<file path="config.mk">
export PLATFORM = ihp-sg13g2
export DESIGN_NAME = fifo_burst_reader
export DESIGN_NICKNAME = d
export VERILOG_FILES = /design/src/rtl/fifo_pkg.sv /design/src/rtl/skid_buffer_2.sv /design/src/rtl/fifo_burst_reader.sv
export SDC_FILE = /design/constraint.sdc
export NUM_CORES = 1
export LEC_CHECK = 0
export ABC_AREA = 1
export BUFFER_PORTS_ARGS = -buffer_cell sg13g2_buf_2
export CAP_MARGIN = 30
export CORE_MARGIN = 20
export CORE_UTILIZATION = 28
export CTS_CLUSTER_DIAMETER = 120
export DETAILED_ROUTE_END_ITERATION = 8
export PLACE_DENSITY = 0.53
export SLEW_MARGIN = 20
export SYNTH_ARGS = -nofsm -noshare
export SYNTH_HDL_FRONTEND = slang
export SYNTH_HIERARCHICAL = 1
export SYNTH_SLANG_ARGS = --single-unit
</file>
<file path="constraint.sdc">
create_clock -name clk -period 1.3 [get_ports clk]
set_input_delay 0 -clock clk [delete_from_list [all_inputs] [get_ports clk]]
set_output_delay 0 -clock clk [all_outputs]
set_load 0.01 [all_outputs]
</file>
<file path="src/rtl/fifo_pkg.sv">
// Shared constants and FSM encoding for the FIFO burst reader slice.
package fifo_pkg;

    localparam int FIFO_DATA_WIDTH = 6;
    localparam int FIFO_ADDR_WIDTH = 4;
    localparam int SKID_DEPTH      = 2;
    localparam int SKID_CNT_WIDTH  = $clog2(SKID_DEPTH + 1);

    typedef enum logic [1:0] {
        ST_IDLE   = 2'd0,
        ST_WAIT   = 2'd1,
        ST_STREAM = 2'd2,
        ST_DONE   = 2'd3
    } burst_state_t;

endpackage

</file>
<file path="src/rtl/skid_buffer_2.sv">
// Two-entry output buffer; the head entry stays put until it is popped.
module skid_buffer_2
    import fifo_pkg::*;
#(
    parameter int DATA_WIDTH = FIFO_DATA_WIDTH
)(
    input  logic                      clk,
    input  logic                      rst,
    input  logic                      push,
    input  logic [DATA_WIDTH-1:0]     push_data,
    input  logic                      pop,
    output logic                      valid,
    output logic [DATA_WIDTH-1:0]     data,
    output logic [SKID_CNT_WIDTH-1:0] count
);
    logic [DATA_WIDTH-1:0]     mem [SKID_DEPTH];
    logic                      wr_ptr, rd_ptr;
    logic [SKID_CNT_WIDTH-1:0] cnt_q;
    logic                      do_push, do_pop;

    assign do_push = push && (cnt_q != SKID_CNT_WIDTH'(SKID_DEPTH));
    assign do_pop  = pop && (cnt_q != '0);

    // Entry storage, ring pointers and occupancy.
    always_ff @(posedge clk) begin
        if (rst) begin
            for (int i = 0; i < SKID_DEPTH; i++) mem[i] <= '0;
            wr_ptr <= 1'b0;
            rd_ptr <= 1'b0;
            cnt_q  <= '0;
        end else begin
            if (do_push) begin
                mem[wr_ptr] <= push_data;
                wr_ptr      <= ~wr_ptr;
            end
            if (do_pop) rd_ptr <= ~rd_ptr;
            case ({do_push, do_pop})
                2'b10:   cnt_q <= cnt_q + 1'b1;
                2'b01:   cnt_q <= cnt_q - 1'b1;
                default: cnt_q <= cnt_q;
            endcase
        end
    end

    assign valid = (cnt_q != '0);
    assign data  = mem[rd_ptr];
    assign count = cnt_q;

endmodule

</file>
<file path="src/rtl/fifo_burst_reader.sv">
// Reads a fixed-length burst out of a FIFO into a ready/valid stream.
//
// state     | meaning
// ST_IDLE   | waiting for start; burst length captured on start
// ST_WAIT   | waiting until the FIFO holds the whole burst
// ST_STREAM | popping words and handing them downstream
// ST_DONE   | one-cycle completion pulse
module fifo_burst_reader
    import fifo_pkg::*;
#(
    parameter int DATA_WIDTH = FIFO_DATA_WIDTH,
    parameter int ADDR_WIDTH = FIFO_ADDR_WIDTH,
    parameter int FALL       = 1
)(
    input  logic                  clk,
    input  logic                  rst,
    input  logic                  start,
    input  logic [ADDR_WIDTH:0]   burst_len,
    output logic                  busy,
    output logic                  done,
    output logic                  pop,
    input  logic [DATA_WIDTH-1:0] data_pop,
    input  logic                  empty,
    input  logic [ADDR_WIDTH:0]   count,
    output logic                  out_valid,
    output logic [DATA_WIDTH-1:0] out_data,
    input  logic                  out_ready
);
    localparam logic [ADDR_WIDTH:0] MAX_LEN = {1'b1, {ADDR_WIDTH{1'b0}}};

    burst_state_t              state_q, state_d;
    logic [ADDR_WIDTH:0]       len_q, pop_left_q, xfer_left_q, len_clamped;
    logic                      inflight_q, xfer, skid_push;
    logic [SKID_CNT_WIDTH-1:0] skid_count;
    logic [SKID_CNT_WIDTH:0]   occupancy;

    assign len_clamped = (burst_len > MAX_LEN) ? MAX_LEN : burst_len;
    assign xfer        = out_valid && out_ready;
    // Words already committed to the skid buffer, including one still in the FIFO read register.
    assign occupancy   = {1'b0, skid_count} + {{SKID_CNT_WIDTH{1'b0}}, inflight_q};
    assign skid_push   = (FALL != 0) ? pop : inflight_q;

    // State register.
    always_ff @(posedge clk) begin
        if (rst) state_q <= ST_IDLE;
        else     state_q <= state_d;
    end

    // Next-state logic.
    always_comb begin
        state_d = state_q;
        case (state_q)
            ST_IDLE:   if (start) state_d = ST_WAIT;
            ST_WAIT: begin
                if (len_q == '0)         state_d = ST_DONE;
                else if (count >= len_q) state_d = ST_STREAM;
            end
            ST_STREAM: if (xfer && (xfer_left_q == (ADDR_WIDTH + 1)'(1))) state_d = ST_DONE;
            ST_DONE:   state_d = ST_IDLE;
            default:   state_d = ST_IDLE;
        endcase
    end

    // Outputs; pop is held off whenever two words are already committed downstream.
    always_comb begin
        busy = (state_q != ST_IDLE);
        done = (state_q == ST_DONE);
        pop  = 1'b0;
        if (state_q == ST_STREAM && !empty && pop_left_q != '0
            && occupancy < (SKID_CNT_WIDTH + 1)'(SKID_DEPTH)) begin
            pop = 1'b1;
        end
    end

    // Burst length and the two remaining-word down-counters.
    always_ff @(posedge clk) begin
        if (rst) begin
            len_q       <= '0;
            pop_left_q  <= '0;
            xfer_left_q <= '0;
            inflight_q  <= 1'b0;
        end else begin
            if (state_q == ST_IDLE && start) begin
                len_q       <= len_clamped;
                pop_left_q  <= len_clamped;
                xfer_left_q <= len_clamped;
            end else begin
                if (pop)  pop_left_q  <= pop_left_q - 1'b1;
                if (xfer) xfer_left_q <= xfer_left_q - 1'b1;
            end
            inflight_q <= (FALL == 0) && pop;
        end
    end

    skid_buffer_2 #(.DATA_WIDTH(DATA_WIDTH)) u_skid (
        .clk       (clk),
        .rst       (rst),
        .push      (skid_push),
        .push_data (data_pop),
        .pop       (xfer),
        .valid     (out_valid),
        .data      (out_data),
        .count     (skid_count)
    );

endmodule

</file>
### After elaboration in Yosys (flattened, before gate mapping)

Memories as Yosys holds them, arrays and structs flattened. A register that Yosys moved wholly into a read port is not among the register bits.
Cells that the tools add are included.

* bits in registers: 21
* bits in latches: 0
* RAM bits: 12
* bits in read-only memories: 0
* bits of input ports: 21
* output and inout bits: 10
* logic and storage cells: 68
* memories: 1

Memories
* u_skid.mem: words 2, bits a word 6, read ports 1, clocked after Yosys merged registers in 1, write ports 2, line skid_buffer_2.sv:16 `logic [DATA_WIDTH-1:0] mem [SKID_DEPTH];`

* add/sub/neg operators: 4
* $mul: 0
* div/mod/pow operators: 0
* order comparisons: 3
* equality and inequality tests: 10
* shift operators: 0
* muxes and demuxes: 22
* bitwise logic cells: 2
* reductions and logical operators: 19

Operators with widths (count)
* $mux W5: 5
* $mux W1: 10
* $reduce_bool A2 Y1: 5
* $sub A5 B1 Y5 const B: 2
* $logic_and A1 B1 Y1: 8
* $mux W2: 4
* $pmux W2 S4: 1
* $eq A2 B2 Y1 const B: 3
* $mux W6: 1
* $ne A2 B2 Y1 const B: 3
* $reduce_or A6 Y1: 1
* $eq A5 B1 Y1 const B: 1
* $ge A5 B5 Y1: 1
* $gt A5 B5 Y1 const B: 1
* $logic_not A5 Y1: 1
* $reduce_bool A5 Y1: 1
* $eq A2 B1 Y1 const B: 2
* $pmux W2 S2: 1
* $ne A3 B3 Y1 const B: 1
* $reduce_and A3 Y1: 1
* $add A2 B1 Y2 const B: 1
* $logic_not A2 Y1: 1
* $lt A2 B2 Y1 const B: 1
* $not A1 Y1: 2
* 2 further kinds: 2

### Longest topological paths before layout

Gate-level depths: netlist of the first run.

* word-level depth: 11
* mapped depth: 10
* mapped depth without buffers: 10

### Modules after synthesis

Netlist of the first run, hierarchy kept.

By module, submodules not included
* fifo_burst_reader: instances 1, cells each 143, area each 1875.9 sq um, sequential area each 832.8 sq um
* skid_buffer_2: instances 1, cells each 94, area each 1544.1 sq um, sequential area each 832.8 sq um

### Least setup slack after synthesis of the first run

OpenSTA, ideal clock, no wires.

* kind: reg2reg
* start point: register state_q[0]
* end point: memory u_skid/mem[0][0] (netlist name)
* library setup time: 0.119 ns
* arrival time: 1.046 ns
* required time: 1.181 ns
* setup slack: 0.135 ns
* stages on the path, launching flop included: 11
* path buffers: 1
* clock period less this slack: 1.165 ns
* path through: dfrbpq_1 > inv_1 > nand2_1 > nor3_1 > o21ai_1 > inv_1 > inv_1 > a21oi_1 > buf_2 > nand4_1 > nand2_1

RTL lines
* start: declaration: line fifo_burst_reader.sv:31 `burst_state_t state_q, state_d;`
* start signal: assignment: line fifo_burst_reader.sv:46 `else state_q <= state_d;`
* end: declaration: line skid_buffer_2.sv:16

### Worst setup path after layout of the first run

* start point: register u_skid.cnt_q[1], in the netlist u_skid/count[1]
* end point: register state_q[1]

* longest elaborated chain between the ends: 5

RTL lines
* start: declaration: line skid_buffer_2.sv:18 `logic [SKID_CNT_WIDTH-1:0] cnt_q;`
* start signal: assignment: line skid_buffer_2.sv:38 `2'b10: cnt_q <= cnt_q + 1'b1;`
* start signal: assignment: line skid_buffer_2.sv:39 `2'b01: cnt_q <= cnt_q - 1'b1;`
* start signal: assignment: line skid_buffer_2.sv:40 `default: cnt_q <= cnt_q;`
* $reduce_bool A2 Y1: line skid_buffer_2.sv:45 `assign valid = (cnt_q != '0);`
* $logic_and A1 B1 Y1: line fifo_burst_reader.sv:38 `assign xfer = out_valid && out_ready;`
* $logic_and A1 B1 Y1: line fifo_burst_reader.sv:58 `ST_STREAM: if (xfer && (xfer_left_q == (ADDR_WIDTH + 1)'(1))) state_d = ST_DONE;`
* $ne A2 B2 Y1 (no line)
* $reduce_and A3 Y1 (no line)

No other way between the ends.
A chain may end at the register's enable or synchronous reset.

==> results of run 1 <==
[power breakdown]
part           switching, uW  total, uW  internal, uW
logic                    532        928           396
registers               82.7       1760          1680
clock network            265        533           267
total                    880       3220          2340
[layout make-up]
cell class                 instances  area [um2]
clock buffer                       9       130.6
clock inverter                     6       32.66
fill                             797        7232
inverter                          33       196.0
multi-input combinational        162        1510
sequential                        34        1666
tie                               34       246.8
timing repair buffer              62       620.5
[state kept, by name, indices dropped and copies added, names as in the netlist, named ones only]
| name | count |
|---|---|
| state_q | 2 |
| pop_left_q | 5 |
| u_skid/mem | 12 |
| xfer_left_q | 5 |
| u_skid/wr_ptr | 1 |
| len_q | 5 |
| u_skid/rd_ptr | 1 |
| u_skid/count | 2 |
[per-stage QoR]
step,instance area [um2],hold slack (ns),instances,worst slack [ns],util (%)
after floorplan,3652,0.05585,269,0.1354,-
after global routing,4402,0.05399,340,0.006389,37.84
after CTS,4353,0.03503,336,0.09522,37.41
after global placement,4004,0.1817,310,0.05178,34.42
final,4402,0.03812,340,0.1555,37.84
after detailed placement,4004,0.1850,310,0.008308,34.42
[what timing repair did]
item | in CTS | in global routing
endpoints found under the hold margin | 18 | 0
pin swaps | 0 | 1
setup buffers | 0 | 4
setup endpoints to repair | 3 | 11
hold buffers | 11 | 0
resized for setup | 1 | 2
[worst min-delay path by stage]
stage	cells after the start	to	slack, ns	from
6_report	4	len_q[3]	0.04	burst_len[3]
3_5_place_dp	3	u_skid/mem[0][4]	0.19	data_pop[4]
5_1_grt	4	len_q[3]	0.05	burst_len[3]
2_1_floorplan	1	flop	0.06	rst
4_1_cts	4	len_q[3]	0.04	burst_len[3]
3_3_place_gp	3	u_skid/mem[0][1]	0.18	data_pop[1]
[metal layers]
metal / wire length (um) / track usage [%]
Metal3: 3078 / 7.110
Metal4: 54 / 0
Metal2: 3451 / 10.14
Metal5: 0 / 0
[worst min-delay path, stage by stage]
cell and delay [ns]:
buf_2 0.06, nor2b_2 0.09, inv_1 0.03, a21oi_1 0.05
[layout by cell type (no fill, tap or decap)]
master,synthesis,final
nand2_1,44,44
inv_1,30,36
dfrbpq_1,34,34
tiehi,2,34
buf_2,2,31
nand3_1,25,25
a21oi_1,23,22
nor2_1,18,18
buf_1,4,18
buf_4,0,11
dlygate4sd3_1,0,11
o21ai_1,8,8
nor3_1,7,6
mux2_1,6,6
nand4_1,6,6
xnor2_1,5,5
nor2_2,4,4
a22oi_1,4,4
nor3_2,1,2
nand2_2,2,2
nand2b_1,2,2
inv_2,2,2
a221oi_1,2,2
nor4_1,1,1
nor2b_2,1,1
and2_1,1,1
a21oi_2,0,1
inv_8,1,1
xor2_1,1,1
nor2b_1,1,1
[kinds of logic after synthesis]
group,after synthesis,share of synthesized area [%]
compound gates,37,10.34
flops,34,48.70
xor+xnor,6,2.547
buf+inv,39,7.109
mux,6,3.183
simple gates,113,27.69
other cells,2,0.4244
==> metrics, run 1 <==
later-pin clock latency in the skew report=0.22 ns; top cells by count, synth=nand2_1, dfrbpq_1, inv_1; cell count along the critical path=8; slowest stage cell, crit path=dfrbpq_1; crit path time final=1.144 ns; reg-to-reg slack, setup=0.16 ns; Lkg Pwr=0.4611 uW; n_diodes=0; vias per std cell=5.091; Top Ports=31; pins over their fanout limit=0; Top FF cell, synth=dfrbpq_1; mapped cell area=0.003420 mm2; slew at the pin closest to its max-slew limit=0.1983 ns; die height=150.5 um; Synth Instances=237; initial antenna violation count=0; DRC viols=0; Tap Cells=0; count leader, synth=nand2_1; Worst Setup EP=state_q[1]; Die ar.=0.02266 mm2; Fin. Hold Viols=0; Synth area leaders=dfrbpq_1, nand2_1, nand3_1, a21oi_1, inv_1; setup TNS=0 ns; Reg clk slew, reported paths=0.04 ns; Die Span X=150.5 um; crit path DAT=1.24 ns; CTS max path bufs=2; Initial DRC Count=70; Synth area leader=dfrbpq_1; #FFs+latches synth=34; RSZ-0062 raised after global routing=false; first-pass GRT wire length=10560 um; final clock skew=0.005308 ns; Congestion Overflow GR=0; Root Buffer=buf_4; Max-cap violations=0; r2r worst-path depth=8; synth unique cells=27; gp weighted congestion=0.4851; Buf+Inv Stages, Crit Path=1; detailed-placement wirelength estimate=5039 um; worst-path cell chain=inv_1 > nand2_1 > nand2_1 > nor3_1 > a21oi_1 > nor2_1 > nand3_1 > a21oi_1; vias=1731; VDD IR max=0.004977 V; worst r2r dst=state_q[1]; CP peak stage delay=0.24 ns; # rows=28; Critical Path RT=1.40 ns; Routed Antenna Nets=0; WL final=6583 um; nets@finish=357; Worst R2R Start=u_skid/count[1]; IO Port Bufs=30; status=finished, final reports clean; Area Growth Syn to Fin=28.70%; H-Tree Depth=3; delay-heaviest family, CP=simple AND/OR/NAND/NOR gates; Ys Warns=4; vias in the first global route=1853; GRT Total Usage=4.229%; Synth Area per Inst=14.43 um2; CTS Buf Count=9; post-DR wirelength/cell=19.36 um; # clock sinks=34; Tot Pwr=3225 uW; CTS tree=built; fmax=873.8 MHz; Seq/Total Area, Yosys=48.70%; area share of the largest cell type after synthesis=48.70%; Worst setup SP type=flop; share of cells above drive strength 1=16.18%; Critical path origin=u_skid/count[1]; crit share post-route=88.04%; Crit Path Max Fanout=5; Slew Viols, Final=0; core area=0.01163 mm2; Cell Pwr Density=732.6 mW/mm2; Final Setup Violations=0; Initial Util=29.40%; Setup CP Type=flop to flop; pin count of the biggest net entering global routing=9; CP Capture Type=flop; Pre-antenna DRT Iters=4; Max transition margin=92.09%; Hold WC Path Type=primary input to flop
Note: power is estimated with default switching activity, not from simulation.
==> run 2: changes to the inputs <==
--- a/config.mk
+++ b/config.mk
@@ -8,13 +8,12 @@
 export ABC_AREA = 1
 export BUFFER_PORTS_ARGS = -buffer_cell sg13g2_buf_2
 export CAP_MARGIN = 30
-export CORE_MARGIN = 20
 export CORE_UTILIZATION = 28
 export CTS_CLUSTER_DIAMETER = 120
 export DETAILED_ROUTE_END_ITERATION = 8
+export GPL_TIMING_DRIVEN = 0
 export PLACE_DENSITY = 0.53
 export SLEW_MARGIN = 20
 export SYNTH_ARGS = -nofsm -noshare
 export SYNTH_HDL_FRONTEND = slang
-export SYNTH_HIERARCHICAL = 1
 export SYNTH_SLANG_ARGS = --single-unit
==> run 2 against run 1 <==
Critical path depth up 2. Total power decreased by 1.7%. Clock power barely moved. Largest cell class unchanged.
==> metrics, run 2 <==
Post-Layout Cell Count=313 (-7.9%); Congestion Overflow GR=0 (unchanged); Final Cell Area=0.004202 mm2 (-4.5%); Routed Antenna Nets=0 (unchanged); Cell Pwr Density=754.3 mW/mm2 (+3.0%); H-Tree Depth=3 (unchanged); vias per std cell=5.032 (-1.2%); worst-path cell chain=nor2_2 > nand2_2 > nor2_2 > nand2_2 > nand4_1 > buf_2 > buf_4 > buf_2 > nand3_1 > o21ai_1; Critical Path RT=1.39 ns (about the same); r2r worst-path depth=10 (+2); Final Setup Violations=0 (unchanged); commonest non-fill, non-tap cell in the layout=inv_1; initial antenna violation count=0 (unchanged); Final Worst Setup Slack=0.07923 ns (-0.07629 ns); Synth area leaders=dfrbpq_1, a21oi_1, o21ai_1, nand2_1, nand3_1; Most flops, register=u_skid.mem; Top FF cell, synth=dfrbpq_1; CTS max path bufs=2 (unchanged); first-pass GRT wire length=9842 um (-6.8%); nets@finish=330 (-7.6%); Root Buffer=buf_4; Crit Path Max Fanout=8 (+3); Inst Count DP=286 (-7.7%); CTS Buf Count=9 (unchanged); #FFs+latches synth=34 (unchanged); n_diodes=0 (unchanged); Placed Area=0.003839 mm2 (-4.1%); hold path cells=4 (unchanged); Die ar.=0.02058 mm2 (-9.2%); Tap Cells=0 (unchanged); Synth Area per Inst=15.11 um2 (+4.7%); core area=0.01143 mm2 (-1.7%); Seq/Total Area, Yosys=50.58% (+1.9 points); pre-CTS WS=-0.008365 ns (-0.01667 ns); crit path time final=1.221 ns (+0.07629 ns); later-pin clock latency in the skew report=0.23 ns (about the same); Area Growth Syn to Fin=27.60%; DRC viols=0 (unchanged); Lkg Pwr=0.4616 uW (+0.11%); Ys Warns=1 (-3); IO Port Bufs=29 (-3.3%); VDD IR max=0.01036 V (+110%); Setup CP Type=flop to flop; Top Ports=31 (unchanged); CP peak stage delay=0.22 ns (-0.02 ns); post-DR wirelength/cell=19.44 um (+0.41%); slew at the pin closest to its max-slew limit=0.2301 ns (+0.03177 ns); GRT Total Usage=4.484% (+0.25 points); vias in the first global route=1630 (-12%); Reg clk slew, reported paths=0.04 ns (about the same); RSZ-0062 raised after global routing=false; vias=1575 (-9.0%); detailed-placement wirelength estimate=4579 um (-9.1%); slowest stage cell, crit path=dfrbpq_1; area of the multi-input gates=0.001372 mm2 (-9.1%); WL final=6085 um (-7.6%); post-layout util=36.76% (-1.1 points); Max-cap violations=0 (unchanged); gp weighted congestion=0.4355 (-10%); synth unique cells=24 (-11%); pin count of the biggest net entering global routing=9 (unchanged); max reg flops=12 (unchanged); Synth area leader=dfrbpq_1; fmax=819.2 MHz (-6.2%); Die Span X=143.5 um (-4.7%); pins over their fanout limit=0 (unchanged); count leader, synth=dfrbpq_1; most frequent cells in the layout=inv_1, dfrbpq_1, tiehi; share of cells above drive strength 1=18.85% (+2.7 points); Worst setup SP type=flop; area share of the largest cell type after synthesis=50.58% (+1.9 points); register area=0.001666 mm2 (unchanged); # rows=28 (unchanged); Hold WC Path Type=primary input to flop; top cells by count, synth=dfrbpq_1, inv_1, a21oi_1, nand2_1, o21ai_1; reg-to-reg slack, setup=0.08 ns (-0.08 ns); final clock skew=0.002359 ns (-0.002949 ns); Max transition margin=90.82% (-1.3 points); Initial Util=28.81% (-0.59 points); crit share post-route=93.91% (+5.9 points); mapped cell area=0.003293 mm2 (-3.7%); Fin. Hold Viols=0 (unchanged); CTS tree=built; die height=143.5 um (-4.7%); Initial DRC Count=82 (+17%); # clock sinks=34 (unchanged); Pre-antenna DRT Iters=4 (unchanged); Fillers=776 (-2.6%); Slew Viols, Final=0 (unchanged); crit path DAT=1.31 ns (+0.07 ns); Synth Instances=218 (-8.0%); status=finished, final reports clean; CP Capture Type=flop
==> run 2: final cells by class <==
type	instances	share of cell area, %
multi-input combinational	143	32.64
clock inverter	6	0.7772
clock buffer	9	3.109
timing repair buffer	47	11.87
sequential	34	39.64
inverter	33	4.534
tie	34	5.872
buffer	7	1.554
==> run 2: timing repair <==
item | in CTS | in global routing
resized for setup | 1 | 3
cloned | 0 | 0
hold buffers | 11 | 0
setup endpoints to repair | 1 | 8
pin swaps | 0 | 1
setup buffers | 0 | 1
endpoints found under the hold margin | 19 | 0
==> run 2: stage by stage <==
| step | TNS, ns | total power (uW) | hold slack (ns) |
|---|---|---|---|
| 5_1_grt | 0 | 3387 | 0.02801 |
| 3_3_place_gp | 0 | 2607 | 0.1998 |
| 2_1_floorplan | 0 | 2397 | 0.1183 |
| 3_5_place_dp | -0.008365 | 2620 | 0.1741 |
| 6_report | 0 | 3170 | 0.02969 |
| 4_1_cts | 0 | 3179 | 0.02496 |
==> run 2: kinds of logic (layout without fill, tap and decap cells) <==
| kind of cell | after synthesis | in the layout | share of synthesized area [%] |
|---|---|---|---|
| buffers and inverters | 40 | 102 | 7.769 |
| AO/OA/AOI/OAI | 55 | 55 | 15.64 |
| XOR/XNOR | 7 | 7 | 3.086 |
| other | 1 | 34 | 0.2204 |
| multiplexers | 6 | 6 | 3.306 |
| flip-flops | 34 | 34 | 50.58 |
| AND/OR/NAND/NOR | 75 | 75 | 19.39 |
==> run 2: where the power goes <==
part           switching (uW)  total [uW]  internal (uW)
registers                98.2        1790           1690
logic                     492         849            357
clock network             266         533            267
total                     855        3170           2310
==> run 2: path summary, 6_finish.rpt <==
path / start / endpoint
worst max-delay path: pop_left_q[0] / u_skid.mem[1][4]
worst min-delay path: burst_len[4] / xfer_left_q[1]
worst max register to register: pop_left_q[0] / u_skid.mem[1][4]
worst min register to register: u_skid.rd_ptr / flop
==> run 2: per-layer routing <==
metal	vias to the layer above	wire length [um]	share of wire [%]	GRT usage, %
Metal2	664	3563	59	12.20
Metal5	-	0	0	0
Metal1	899	-	-	-
Metal4	0	53	0.87	0
Metal3	12	2468	41	6.415
==> run 2: worst max-delay path, delay by kind of cell, from the launching register on <==
kind,cells,cell delay [ns]
buffers and inverters,3,0.30
DFF,1,0.22
and+or+nand+nor,6,0.49
AOI/OAI and AO/OA,1,0.07
==> run 3: changes to the inputs <==
--- a/config.mk
+++ b/config.mk
@@ -12,6 +12,7 @@
 export CTS_CLUSTER_DIAMETER = 120
 export DETAILED_ROUTE_END_ITERATION = 8
 export GPL_TIMING_DRIVEN = 0
+export MAX_ROUTING_LAYER = Metal4
 export PLACE_DENSITY = 0.53
 export SLEW_MARGIN = 20
 export SYNTH_ARGS = -nofsm -noshare
==> constraint.sdc (replaced) <==
create_clock -name clk -period 1.4 [get_ports clk]
set_input_delay 0 -clock clk [delete_from_list [all_inputs] [get_ports clk]]
set_output_delay 0 -clock clk [all_outputs]
set_load 0.01 [all_outputs]
==> run 3 against run 2 <==
Total power shrank 7.5%. Die area unchanged. Flip-flop and latch count did not move. Critical path depth down 5.
==> metrics, run 3 (synthesis results as in run 2) <==
status=finished, final reports clean; Top Ports=31 (unchanged); # clock sinks=34 (unchanged); Initial DRC Count=71 (-13%); vias=1569 (-0.38%); core area=0.01143 mm2 (unchanged); CTS Buf Count=9 (unchanged); Root Buffer=buf_4; fmax=790.3 MHz (-3.5%); vias in the first global route=1637 (+0.43%); IO Port Bufs=29 (unchanged); most frequent cells in the layout=inv_1, dfrbpq_1, tiehi; DRC viols=0 (unchanged); post-DR wirelength/cell=19.45 um (about the same); Pre-antenna DRT Iters=4 (unchanged); Most flops, register=u_skid.mem; Tot Pwr=2931 uW (-7.5%); pin count of the biggest net entering global routing=9 (unchanged); CTS tree=built; Lkg Pwr=0.4620 uW (about the same); n_diodes=0 (unchanged); Max transition margin=90.82% (about the same); worst-path cell chain=nor4_2 > nand4_1 > buf_4 > buf_2 > o21ai_1; CP peak stage delay=0.25 ns (+0.03 ns); RSZ-0062 raised after global routing=false; Global Route Metal4 Usage=0% (unchanged); Area Growth Syn to Fin=27.05%; crit share post-route=90.38% (-3.5 points); Fin. Hold Viols=0 (unchanged); final clock skew=0.002797 ns (+0.0004382 ns); CP Capture Type=flop; die height=143.5 um (unchanged); Reg clk slew, reported paths=0.04 ns (about the same); Placed Area=0.003839 mm2 (unchanged); setup TNS=0 ns (unchanged); Worst setup SP type=flop; Congestion Overflow GR=0 (unchanged); pins over their fanout limit=0 (unchanged); Crit Path Max Fanout=8 (unchanged); initial antenna violation count=0 (unchanged); CTS max path bufs=2 (unchanged); Inst Count DP=286 (unchanged); GRT Total Usage=6.230% (+1.7 points); Final Setup Violations=0 (unchanged); VDD IR max=0.009551 V (-7.8%); Final Cell Area=0.004184 mm2 (-0.43%); max reg flops=12 (unchanged); Die ar.=0.02058 mm2 (unchanged); H-Tree Depth=3 (unchanged); first-pass GRT wire length=9878 um (+0.37%); Initial Util=28.81% (unchanged); nets@finish=329 (-0.30%); Die Span X=143.5 um (unchanged); Cell Pwr Density=700.5 mW/mm2 (-7.1%); WL final=6069 um (-0.26%); vias per std cell=5.029 (about the same); Routed Antenna Nets=0 (unchanged); gp weighted congestion=0.5333 (+22%); # rows=28 (unchanged); Fillers=779 (+0.39%); grt Metal3 use=6.363% (-0.053 points); GR peak layer=Metal2; slew at the pin closest to its max-slew limit=0.2301 ns (+0.000008583 ns); detailed-placement wirelength estimate=4579 um (unchanged); Max-cap violations=0 (unchanged); Tap Cells=0 (unchanged); Slew Viols, Final=0 (unchanged); Setup CP Type=flop to flop; crit path time final=1.265 ns (+0.04460 ns); Post CTS Setup Buffer Count=0 (unchanged); crit path DAT=1.35 ns (+0.04 ns); slowest stage cell, crit path=nor4_2; later-pin clock latency in the skew report=0.23 ns (about the same); Metal2 GRT Util=12.29% (+0.091 points); Critical Path RT=1.48 ns (+0.09 ns); share of cells above drive strength 1=17.63% (-1.2 points); Hold WC Path Type=primary input to flop; Post-Layout Cell Count=312 (-0.32%); commonest non-fill, non-tap cell in the layout=inv_1
## run 3: worst max-delay path, delay by kind of cell (launching register included)
| family | cells | cell delay, ns |
|---|---|---|
| AO/OA/AOI/OAI | 1 | 0.13 |
| buffers and inverters | 2 | 0.25 |
| flip-flops | 1 | 0.23 |
| AND/OR/NAND/NOR | 2 | 0.50 |
## run 3: routing by layer
metal	wire length [um]	vias up
Metal1	-	898
Metal2	3597	661
Metal3	2434	10
Metal4	36	0
Metal5	0	-
## run 3: cell type report
type	instances	area (um2)	share of cell area, %
inverters	33	190.5	4.553
repair buffers	46	488.1	11.67
flip-flops and latches	34	1666	39.81
clock buffers	9	130.6	3.122
clock inverters	6	32.66	0.7806
tie cells	34	246.8	5.898
plain buffers	7	65.32	1.561
multi-input cells	143	1364	32.61
## run 3: report_power, final
group	internal, uW	switching, uW	total [uW]
logic	326	453	779
clock network	248	244	492
registers	1570	90.3	1660
total	2140	787	2930
## run 3: repair_timing
| action | 4_1_cts | 5_1_grt |
|---|---|---|
| gates resized for setup | 0 | 1 |
| hold endpoints to repair | 19 | 0 |
| endpoints found under the setup margin | 0 | 1 |
| hold buffers | 11 | 0 |
## run 3: final timing paths
kind,slack (ns),from,to,depth (start not counted)
max,0.13,state_q[0],u_skid.mem[1][4],5
max reg2reg,0.13,state_q[0],u_skid.mem[1][4],5
min reg2reg,0.28,u_skid.rd_ptr,flop,1
min,0.03,burst_len[4],xfer_left_q[1],4
## run 3: through the flow
step | utilization (%) | hold WS [ns] | setup slack [ns]
2_1_floorplan | - | 0.1183 | 0.4279
3_3_place_gp | 33.21 | 0.1998 | 0.2448
3_5_place_dp | 33.59 | 0.1741 | 0.09164
4_1_cts | 36.59 | 0.02496 | 0.07319
5_1_grt | 36.60 | 0.02816 | 0.03798
6_report | 36.60 | 0.03210 | 0.1346
